--- config.mk ---
export PLATFORM = ihp-sg13g2
export DESIGN_NAME = cla_pg_carry_stage
export DESIGN_NICKNAME = d
export VERILOG_FILES = /design/src/rtl/cla_pkg.sv /design/src/rtl/cla4_lookahead.sv /design/src/rtl/cla_pg_carry_stage.sv
export SDC_FILE = /design/constraint.sdc
export NUM_CORES = 1
export LEC_CHECK = 0
export ABC_AREA = 1
export BUFFER_PORTS_ARGS = -buffer_cell sg13g2_buf_2
export CORE_AREA = 20 20 83 86
export DETAILED_ROUTE_END_ITERATION = 10
export DIE_AREA = 0 0 103 106
export PLACE_DENSITY_LB_ADDON = 0.2
export REMOVE_ABC_BUFFERS = 1
export SLEW_MARGIN = 20
export SYNTH_ARGS = -nofsm -noshare
export SYNTH_HDL_FRONTEND = slang
export SYNTH_SLANG_ARGS = --single-unit
--- constraint.sdc ---
create_clock -name clk -period 0.8 [get_ports clk]
set_input_delay 0.12 -clock clk [delete_from_list [all_inputs] [get_ports clk]]
set_output_delay 0.12 -clock clk [all_outputs]
set_load 0.05 [all_outputs]
--- src/rtl/cla_pkg.sv ---
// Shared types and helpers for the carry-lookahead propagate/generate stage.
package cla_pkg;

    localparam int CLA_GROUP_W = 4;

    // One lookahead group's contribution to the registered beat; cout feeds the next group.
    typedef struct packed {
        logic [CLA_GROUP_W-1:0] p;
        logic [CLA_GROUP_W-1:0] c;
        logic                   cout;
    } cla_beat_t;

    // Returns {Pg, Gg} for one 4-bit group.
    function automatic logic [1:0] cla_group_pg(input logic [CLA_GROUP_W-1:0] p,
                                                input logic [CLA_GROUP_W-1:0] g);
        logic pg;
        logic gg;
        pg = &p;
        gg = g[3] | (p[3] & g[2]) | (p[3] & p[2] & g[1]) | (p[3] & p[2] & p[1] & g[0]);
        return {pg, gg};
    endfunction

endpackage

--- src/rtl/cla4_lookahead.sv ---
// Combinational 4-bit lookahead group: in-group carries plus group carry-out.
module cla4_lookahead
    import cla_pkg::*;
(
    input  logic [CLA_GROUP_W-1:0] p_i,
    input  logic [CLA_GROUP_W-1:0] g_i,
    input  logic                   cin_i,
    output cla_beat_t              beat_o
);

    logic [1:0] pgGg;

    assign pgGg = cla_group_pg(p_i, g_i);

    // Flat two-level lookahead form for every carry inside the group.
    always_comb begin
        beat_o      = '0;
        beat_o.p    = p_i;
        beat_o.c[0] = cin_i;
        beat_o.c[1] = g_i[0] | (p_i[0] & cin_i);
        beat_o.c[2] = g_i[1] | (p_i[1] & g_i[0]) | (p_i[1] & p_i[0] & cin_i);
        beat_o.c[3] = g_i[2] | (p_i[2] & g_i[1]) | (p_i[2] & p_i[1] & g_i[0])
                    | (p_i[2] & p_i[1] & p_i[0] & cin_i);
        beat_o.cout = pgGg[0] | (pgGg[1] & cin_i);
    end

endmodule

--- src/rtl/cla_pg_carry_stage.sv ---
// Two-stage valid/ready pipeline producing propagate bits and lookahead carries for the sum stage.
// Optional signed-overflow output is enabled with `define CLA_OVF_EN.
module cla_pg_carry_stage
    import cla_pkg::*;
#(
    parameter  int NGROUPS = 1,
    localparam int WIDTH   = CLA_GROUP_W * NGROUPS
)
(
    input  logic             clk,
    input  logic             rst,
    input  logic             in_valid,
    output logic             in_ready,
    input  logic [WIDTH-1:0] a,
    input  logic [WIDTH-1:0] b,
    input  logic             cin,
    output logic             out_valid,
    input  logic             out_ready,
    output logic [WIDTH-1:0] p_out,
    output logic [WIDTH-1:0] c_out,
    output logic             cout
`ifdef CLA_OVF_EN
    ,
    output logic             ovf
`endif
);

    logic             s1_valid_q;
    logic [WIDTH-1:0] a_q;
    logic [WIDTH-1:0] b_q;
    logic             cin_q;

    logic             s2_valid_q;
    logic [WIDTH-1:0] p_q;
    logic [WIDTH-1:0] c_q;
    logic             cout_q;

    logic [WIDTH-1:0] p_d;
    logic [WIDTH-1:0] c_d;
    logic             cout_d;
    logic [WIDTH-1:0] g_s1;
    logic [NGROUPS:0] cg;
    cla_beat_t        grp [NGROUPS];

    logic adv1;
    logic adv2;

    assign adv2     = !s2_valid_q || out_ready;
    assign adv1     = !s1_valid_q || adv2;
    assign in_ready = adv1;

    assign g_s1  = a_q & b_q;
    assign cg[0] = cin_q;

    // Groups ripple their carry-out into the next group's carry-in.
    for (genvar k = 0; k < NGROUPS; k++) begin : g_group
        cla4_lookahead u_la (
            .p_i    (a_q[CLA_GROUP_W*k +: CLA_GROUP_W] ^ b_q[CLA_GROUP_W*k +: CLA_GROUP_W]),
            .g_i    (g_s1[CLA_GROUP_W*k +: CLA_GROUP_W]),
            .cin_i  (cg[k]),
            .beat_o (grp[k])
        );
        assign cg[k+1]                          = grp[k].cout;
        assign p_d[CLA_GROUP_W*k +: CLA_GROUP_W] = grp[k].p;
        assign c_d[CLA_GROUP_W*k +: CLA_GROUP_W] = grp[k].c;
    end

    assign cout_d = cg[NGROUPS];

    always_ff @(posedge clk) begin
        if (rst) begin
            s1_valid_q <= 1'b0;
            a_q        <= '0;
            b_q        <= '0;
            cin_q      <= 1'b0;
            s2_valid_q <= 1'b0;
            p_q        <= '0;
            c_q        <= '0;
            cout_q     <= 1'b0;
        end else begin
            if (adv1) begin
                s1_valid_q <= in_valid;
                if (in_valid) begin
                    a_q   <= a;
                    b_q   <= b;
                    cin_q <= cin;
                end
            end
            if (adv2) begin
                s2_valid_q <= s1_valid_q;
                if (s1_valid_q) begin
                    p_q    <= p_d;
                    c_q    <= c_d;
                    cout_q <= cout_d;
                end
            end
        end
    end

`ifdef CLA_OVF_EN
    logic ovf_q;

    always_ff @(posedge clk) begin
        if (rst) begin
            ovf_q <= 1'b0;
        end else if (adv2 && s1_valid_q) begin
            ovf_q <= c_d[WIDTH-1] ^ cout_d;
        end
    end

    assign ovf = ovf_q;
`endif

    assign out_valid = s2_valid_q;
    assign p_out     = p_q;
    assign c_out     = c_q;
    assign cout      = cout_q;

endmodule

Word level (Yosys, flattened, before mapping):

Index checks and enable logic that the tools add are counted.
W data, S select, Z words.

* bits of input ports: 13
* output and inout port bits: 11
* flip-flop bits (word level): 20

* reductions and logical operators: 7
* bitwise logic cells: 27

Operators with widths (number)
* $and A1 B1 Y1: 15
* $or A1 B1 Y1: 10
* $and A4 B4 Y4: 1
* $reduce_and A2 Y1: 2
* $reduce_and A4 Y1: 1
* $xor A4 B4 Y4: 1
* $logic_not A1 Y1: 2
* $logic_or A1 B1 Y1: 2

Depth between registers and ports, before layout:

Gate-level depths: netlist of run 1.

* word-level depth: 6
* gate-level depth with buffers: 7
* depth with buffers taken out: 6

Cells and area by module:

A second synthesis of run 1 with hierarchy kept.

* cell total of the unflattened synthesis: 135
* area, all modules: 1952.3 um^2

Modules (own cells, without submodules)
* cla_pg_carry_stage: sequential area each 979.8 um^2, instances 1, area each 1805.3 um^2, cells an instance 118
* cla4_lookahead: sequential area each 0.0 um^2, instances 1, area each 147.0 um^2, cells an instance 17

Worst setup path before layout of run 1:

Ideal clock, no wire load.

* path type: reg-to-reg
* start: register s2_valid_q (netlist: out_valid)
* end: register s1_valid_q
* stages on the path, launching flop included: 5
* path buffers: 1
* arrival time: 1206 ps
* required time: 668 ps
* slack: -538 ps
* setup time: 132 ps
* path through: dfrbpq_1 > nand3_1 > nand2_2 > buf_8 > a21oi_1

* longest elaborated chain between the ends: 3

Ends and longest elaborated chain
* from (decl): RTL line cla_pg_carry_stage.sv:33 `logic s2_valid_q;`
* from (signal assigned): RTL line cla_pg_carry_stage.sv:90 `s2_valid_q <= s1_valid_q;`
* $logic_not A1 Y1: RTL line cla_pg_carry_stage.sv:48 `assign adv2 = !s2_valid_q || out_ready;`
* $logic_or A1 B1 Y1: RTL line cla_pg_carry_stage.sv:48
* $logic_or A1 B1 Y1: RTL line cla_pg_carry_stage.sv:49 `assign adv1 = !s1_valid_q || adv2;`
* net in_ready: RTL line cla_pg_carry_stage.sv:13 `output logic in_ready,`
* to (signal assigned): RTL line cla_pg_carry_stage.sv:82 `s1_valid_q <= in_valid;`
* to (decl): RTL line cla_pg_carry_stage.sv:28 `logic s1_valid_q;`

The timed path passes the listed nets, and every way through them passes these cells.
A chain may end at the register's enable or synchronous reset.

Final worst setup path of run 1:

* start: register s1_valid_q
* end: output port in_ready

* longest elaborated chain between the ends: 2

Ends and longest elaborated chain (RTL line)
* $logic_not A1 Y1: cla_pg_carry_stage.sv:49
* $logic_or A1 B1 Y1: cla_pg_carry_stage.sv:49
* to (decl): cla_pg_carry_stage.sv:13

No other way between the ends.

==> impl_metrics.yaml, run 1 <==
cts:
  clk_latency_ns: 0.19
  hold_buffers: 0
  htree_levels: 2
  clock-sinks: 20
  clk_pin_slew_worst_paths_ns: 0.05
  cts_buffer_depth: 2
  numCtsBuffers: 5
  cts_tree: "done"
  cts_root_buf: "buf_2"
outcome:
  outcome: "finished with violations"
  violations: "negative setup slack"
global_routing:
  grt_pass1_vias: 831
  grt_max_degree: 9
  grt_usage: 0.0421
  gr-total-overflow: 0
  antenna_found_initial: 0
  grt_pass1_wl_um: 4830
yosys:
  yosysSeqAreaShare: 0.591
  syn_area_um2: 1660
  netlist_instances: 99
  synth.avg_cell_area_um2: 16.7
  ys_top_cells_by_area: "dfrbpq_1, a21oi_1, o21ai_1"
  yosysTopAreaCellShare: 0.591
  yosys_warnings: 1
  yosysUniqueCellTypes: 16
  yosysTopAreaCell: "dfrbpq_1"
  ys_ff_latch: 20
min_path:
  hold_start: "a[2]"
  hold_depth: 3
  min_to: "a_q[2]$_SDFFE_PP0P_"
  worstHoldPathType: "in -> reg"
sta:
  worst_pin_slew_ns: 0.149
  drv_fanout: 0
  setup_violations: 3
  clock.fmax_mhz: 1210
  slew-limit-headroom: 0.941
  timing.hold.ws_ns: 0.129
  rsz0062_at_grt: "yes"
  timing.final.ws_setup_ns: -0.0231
  finalMaxSlewViolations: 0
  final_hold_viol_count: 0
  tns_ns: -0.0360
  fin_crit_sh: 1.03
  min_period_ns: 0.823
  skew_ns: 0.00282
layout:
  final_common_cell: "buf_2"
  antenna_cells: 0
  drive_gt1_frac: 0.314
  area_growth_pct: 36.4
  final_nets: 174
  layout_common_cells: "buf_2, a21oi_1, tiehi, dfrbpq_1, o21ai_1"
  nFillCells: 216
  utilization: 0.599
critical_path:
  reg2reg_depth: 6
  cp.arrival_ns: 0.70
  cp-end-kind: "primary output"
  critPathLaunchType: "flip-flop"
  crit_fanout: 2
  r2r_end: "cout$_SDFFE_PP0P_"
  setup.worst_path.start: "s1_valid_q$_SDFFE_PP0P_"
  r2r_start: "b_q[0]$_SDFFE_PP0P_"
  critPathKind: "reg -> out"
  crit_required_ns: 0.68
  rrSetupSlack_ns: -0.01
floorplan:
  core-area_um2: 3770
  chipHeight_um: 106
  row_count: 16
  die_w_um: 103
  die_area_um2: 10900
  initial_core_util: 0.439
  io_pins: 24
  tap_cells: 0
drt:
  ant_nets: 0
  drtIter0Drc: 32
  wl_per_cell_um: 19.1
  dr.pass1.iters: 4
  drt-total-wl_um: 3040
  vias: 771
  viasPerCell: 4.85
  drc: 0
placed_design:
  dpl.hpwl_um: 2360
  gp_congestion: 0.505
  port-buffer-count: 23
power:
  power_density_nw_per_um2: 905
  power_switching_uw: 388
  p_seq_frac: 0.708
  total_power_uw: 2040
  leakagePower_uw: 0.105
  ir_drop_uv: 4770
  switching_share: 0.190
  p_int_uw: 1660
  p_comb_frac: 0.134
  clkPwrFrac: 0.158
job:
  max_cap_viol_count: 0
[layer usage]
| layer | global-route usage | wire length, um | vias up |
|---|---|---|---|
| Metal5 | 0 | 0 | - |
| Metal4 | 0 | 58 | 0 |
| Metal3 | 0.0688 | 1420 | 13 |
| Metal2 | 0.105 | 1560 | 312 |
| Metal1 | - | - | 446 |
[what timing repair did]
action                     CTS  global route
setup buffers                2             3
pin swaps                    1             6
setup endpoints to repair    5            16
gates resized for setup      7            15
[metrics by stage]
step / cell area (um2) / setup slack (ns) / std cells
floorplan: 1740 / -0.570 / 115
global placement: 2060 / 0.0463 / 148
detailed placement: 2060 / -0.0798 / 149
CTS: 2160 / -0.0342 / 156
global route: 2260 / -0.0770 / 159
finish: 2260 / -0.0231 / 159
[flip-flops by register name (all words and copies together) (netlist names)]
signal and flops:
out_valid 1, a_q 4, cin_q 1, s1_valid_q 1, c_out 4, p_out 4
b_q 4, cout 1
[cells by family (layout without fill, tap and decap cells)]
family          after synthesis  in the layout  synth area share
flops                        20             20             0.591
other cells                   1             20           0.00438
buf+inv                      16             57            0.0800
simple gates                 29             29             0.143
compound gates               33             33             0.181
[area by class of cell]
class	count	area (um2)	area share
flip-flops and latches	20	985	0.436
multi-input cells	62	559	0.247
repair buffers	39	437	0.194
tie cells	20	145	0.0643
inverters	13	87.1	0.0386
clock buffers	5	45.4	0.0201
[worst max-delay path: stages (launching register included)]
cell and delay, ns:
dfrbpq_1 0.19, nand3_1 0.11, buf_2 0.12, buf_8 0.09
[power by group through the flow]
stage                     Clock [uW]  Combinational, uW  Sequential, uW
after floorplan                    0               92.5            1510
after global placement             0                239            1460
after detailed placement           0                243            1460
after CTS                        336                252            1440
after global routing             373                304            1450
final                            323                274            1450
[worst max path at each step]
stage                     cells after the start                  end  slack, ns
after global routing                          6    cout$_SDFFE_PP0P_      -0.08
final                                         3             in_ready      -0.02
after CTS                                     3             in_ready      -0.03
after floorplan                               4  a_q[0]$_SDFFE_PP0P_      -0.57
after global placement                        7  b_q[0]$_SDFFE_PP0P_       0.05
after detailed placement                      8  a_q[2]$_SDFFE_PP0P_      -0.08
[cells in the mapped netlist, drive strengths merged]
master / instances
dfrbpq: 20
and2: 1
nor2b: 1
a21oi: 20
nor2: 6
o21ai: 13
nand3: 4
nor3: 5
buf: 3
tiehi: 1
inv: 13
nand2: 12
Note: power is estimated with default switching activity, not from simulation.
==> run 2: changes to the inputs <==
- CORE_AREA: 20 20 83 86 -> 24 24 87 90
- DIE_AREA: 0 0 103 106 -> 0 0 111 114
==> run 2 against run 1 <==
Net effect: the run still ends with negative setup slack unresolved; count of clock-buffer cells in the layout did not move; sequential power hardly changed; die area is 16% higher; first-iteration DRC count fell by 6.3%; cell count is 1.9% higher; cell area is 0.64% higher; global-route usage shrank 0.41 points; total power rose by 0.15%; register-to-register slack got worse by 0.02 ns; wire length grew 3.0%; flip-flop and latch count unchanged; critical path type is now reg -> reg; critical endpoint is now cin_q$_SDFFE_PP0P_.
==> impl_metrics.yaml, run 2 (same netlist as run 1, synthesis figures left out) <==
critical_path:
  critPathKind: "reg -> reg"
  critPathLaunchType: "flip-flop"
  cp.arrival_ns: 0.90
  crit_family: "flip-flops"
  crit_path_top_delay_cell: "dfrbpq_2"
  crit_path_max_incr_delay_ns: 0.21
  crit_fanout: 6
  crit_buf_inv: 2
  rrSetupSlack_ns: -0.03
  r2r_start: "out_valid$_SDFFE_PP0P_"
  reg2reg_depth: 6
  r2r_end: "cin_q$_SDFFE_PP0P_"
  crit_required_ns: 0.87
  cp-end-kind: "flip-flop"
  cp_cell_sequence: "nand3_1 -> buf_1 -> nand2_2 -> buf_2 -> o21ai_1 -> a21oi_1"
layout:
  nFillCells: 223
  design_area_um2: 2270
  multi_input_area_um2: 584
  final_nets: 177
  area_growth_pct: 37.2
  utilization: 0.598
  seq_area_um2: 983
  final_common_cell: "buf_2"
  layout_common_cells: "buf_2, a21oi_1, tiehi, dfrbpq_1, o21ai_1"
  antenna_cells: 0
  drive_gt1_frac: 0.315
drt:
  drt-total-wl_um: 3130
  dr.pass1.iters: 4
  drtIter0Drc: 30
  drc: 0
  vias: 760
  ant_nets: 0
  wl_per_cell_um: 19.3
  viasPerCell: 4.69
sta:
  clock.fmax_mhz: 1200
  slew-limit-headroom: 0.931
  skew_ns: 0.00730
  setup_violations: 4
  final_hold_viol_count: 0
  drv_fanout: 0
  fin_crit_sh: 1.04
  finalMaxSlewViolations: 0
  timing.hold.ws_ns: 0.130
  timing.final.ws_setup_ns: -0.0310
  worst_pin_slew_ns: 0.173
  min_period_ns: 0.831
  rsz0062_at_grt: "yes"
min_path:
  min_to: "a_q[0]$_SDFFE_PP0P_"
  hold_start: "a[0]"
  worstHoldPathType: "in -> reg"
  hold_depth: 3
placed_design:
  gp_congestion: 0.513
  dpl.hpwl_um: 2470
  place_area_um2: 2050
  port-buffer-count: 23
  dp_slack_ns: -0.0184
cts:
  numCtsBuffers: 5
  clk_pin_slew_worst_paths_ns: 0.06
  clk_latency_ns: 0.19
  htree_levels: 2
  cts_tree: "done"
  hold_buffers: 0
  cts_root_buf: "buf_2"
  cts_buffer_depth: 2
  clock-sinks: 20
floorplan:
  core-area_um2: 3800
  die_w_um: 111
  tap_cells: 0
  initial_core_util: 0.436
  chipHeight_um: 114
  row_count: 16
  die_area_um2: 12700
  io_pins: 24
outcome:
  violations: "negative setup slack"
  outcome: "finished with violations"
global_routing:
  grt_pass1_wl_um: 4970
  use_metal2: 0.0945
  busiest_layer: "Metal2"
  grt_pass1_vias: 816
  grt_util_metal3: 0.0619
  grt_max_degree: 9
  grt_usage: 0.0380
  gr-total-overflow: 0
  antenna_found_initial: 0
  grt_util_metal4: 0
power:
  power_density_nw_per_um2: 901
  ir_drop_uv: 5200
  leakagePower_uw: 0.104
job:
  max_cap_viol_count: 0
-- run 2: changes by cell type in the layout (fill, tap and decap cells not counted), sizes merged --
cell / delta
buf: +3
-- run 2: worst max path at each step --
stage	from	end	slack, ns	cells past startpoint
after floorplan	out_valid$_SDFFE_PP0P_	a_q[0]$_SDFFE_PP0P_	-0.57	4
after global placement	out_ready	cin_q$_SDFFE_PP0P_	0.04	7
after detailed placement	out_ready	cin_q$_SDFFE_PP0P_	-0.02	7
after CTS	out_valid$_SDFFE_PP0P_	in_ready	-0.02	3
after global routing	s1_valid_q$_SDFFE_PP0P_	cin_q$_SDFFE_PP0P_	-0.09	6
final	out_valid$_SDFFE_PP0P_	cin_q$_SDFFE_PP0P_	-0.03	6
-- run 2: repair_timing --
action	4_1_cts	5_1_grt
pin swaps	1	5
setup buffers	3	7
endpoints found under the hold margin	0	0
resized for setup	9	13
cloned	0	0
endpoints found under the setup margin	6	18
-- run 2: stage by stage --
stage,cells,TNS [ns],power [uW]
after floorplan,115,-6.26,1610
after global placement,147,0,1700
after detailed placement,147,-0.0184,1700
after CTS,155,-0.0987,2030
after global routing,162,-0.977,2150
final,162,-0.0423,2050
-- run 2: area by class of cell --
type,instances,share of cell area
tie,20,0.0638
sequential,20,0.433
clock buffer,5,0.0200
multi-input combinational,62,0.257
inverter,13,0.0359
timing repair buffer,42,0.191
-- run 2: metal layers --
layer   vias up  routed length, um
Metal1      452                  -
Metal2      304               1780
Metal3        4               1320
Metal4        0                 19
Metal5        -                  0
-- run 2: where the power goes --
group | internal (uW) | switching [uW]
Combinational | 104 | 168
Sequential | 1420 | 21.6
Clock | 124 | 205
-- run 2: worst register-to-register path: stages (launching register included) --
cell,delay (ns)
dfrbpq_2,0.21
nand3_1,0.08
buf_1,0.09
nand2_2,0.07
buf_2,0.12
o21ai_1,0.07
a21oi_1,0.06
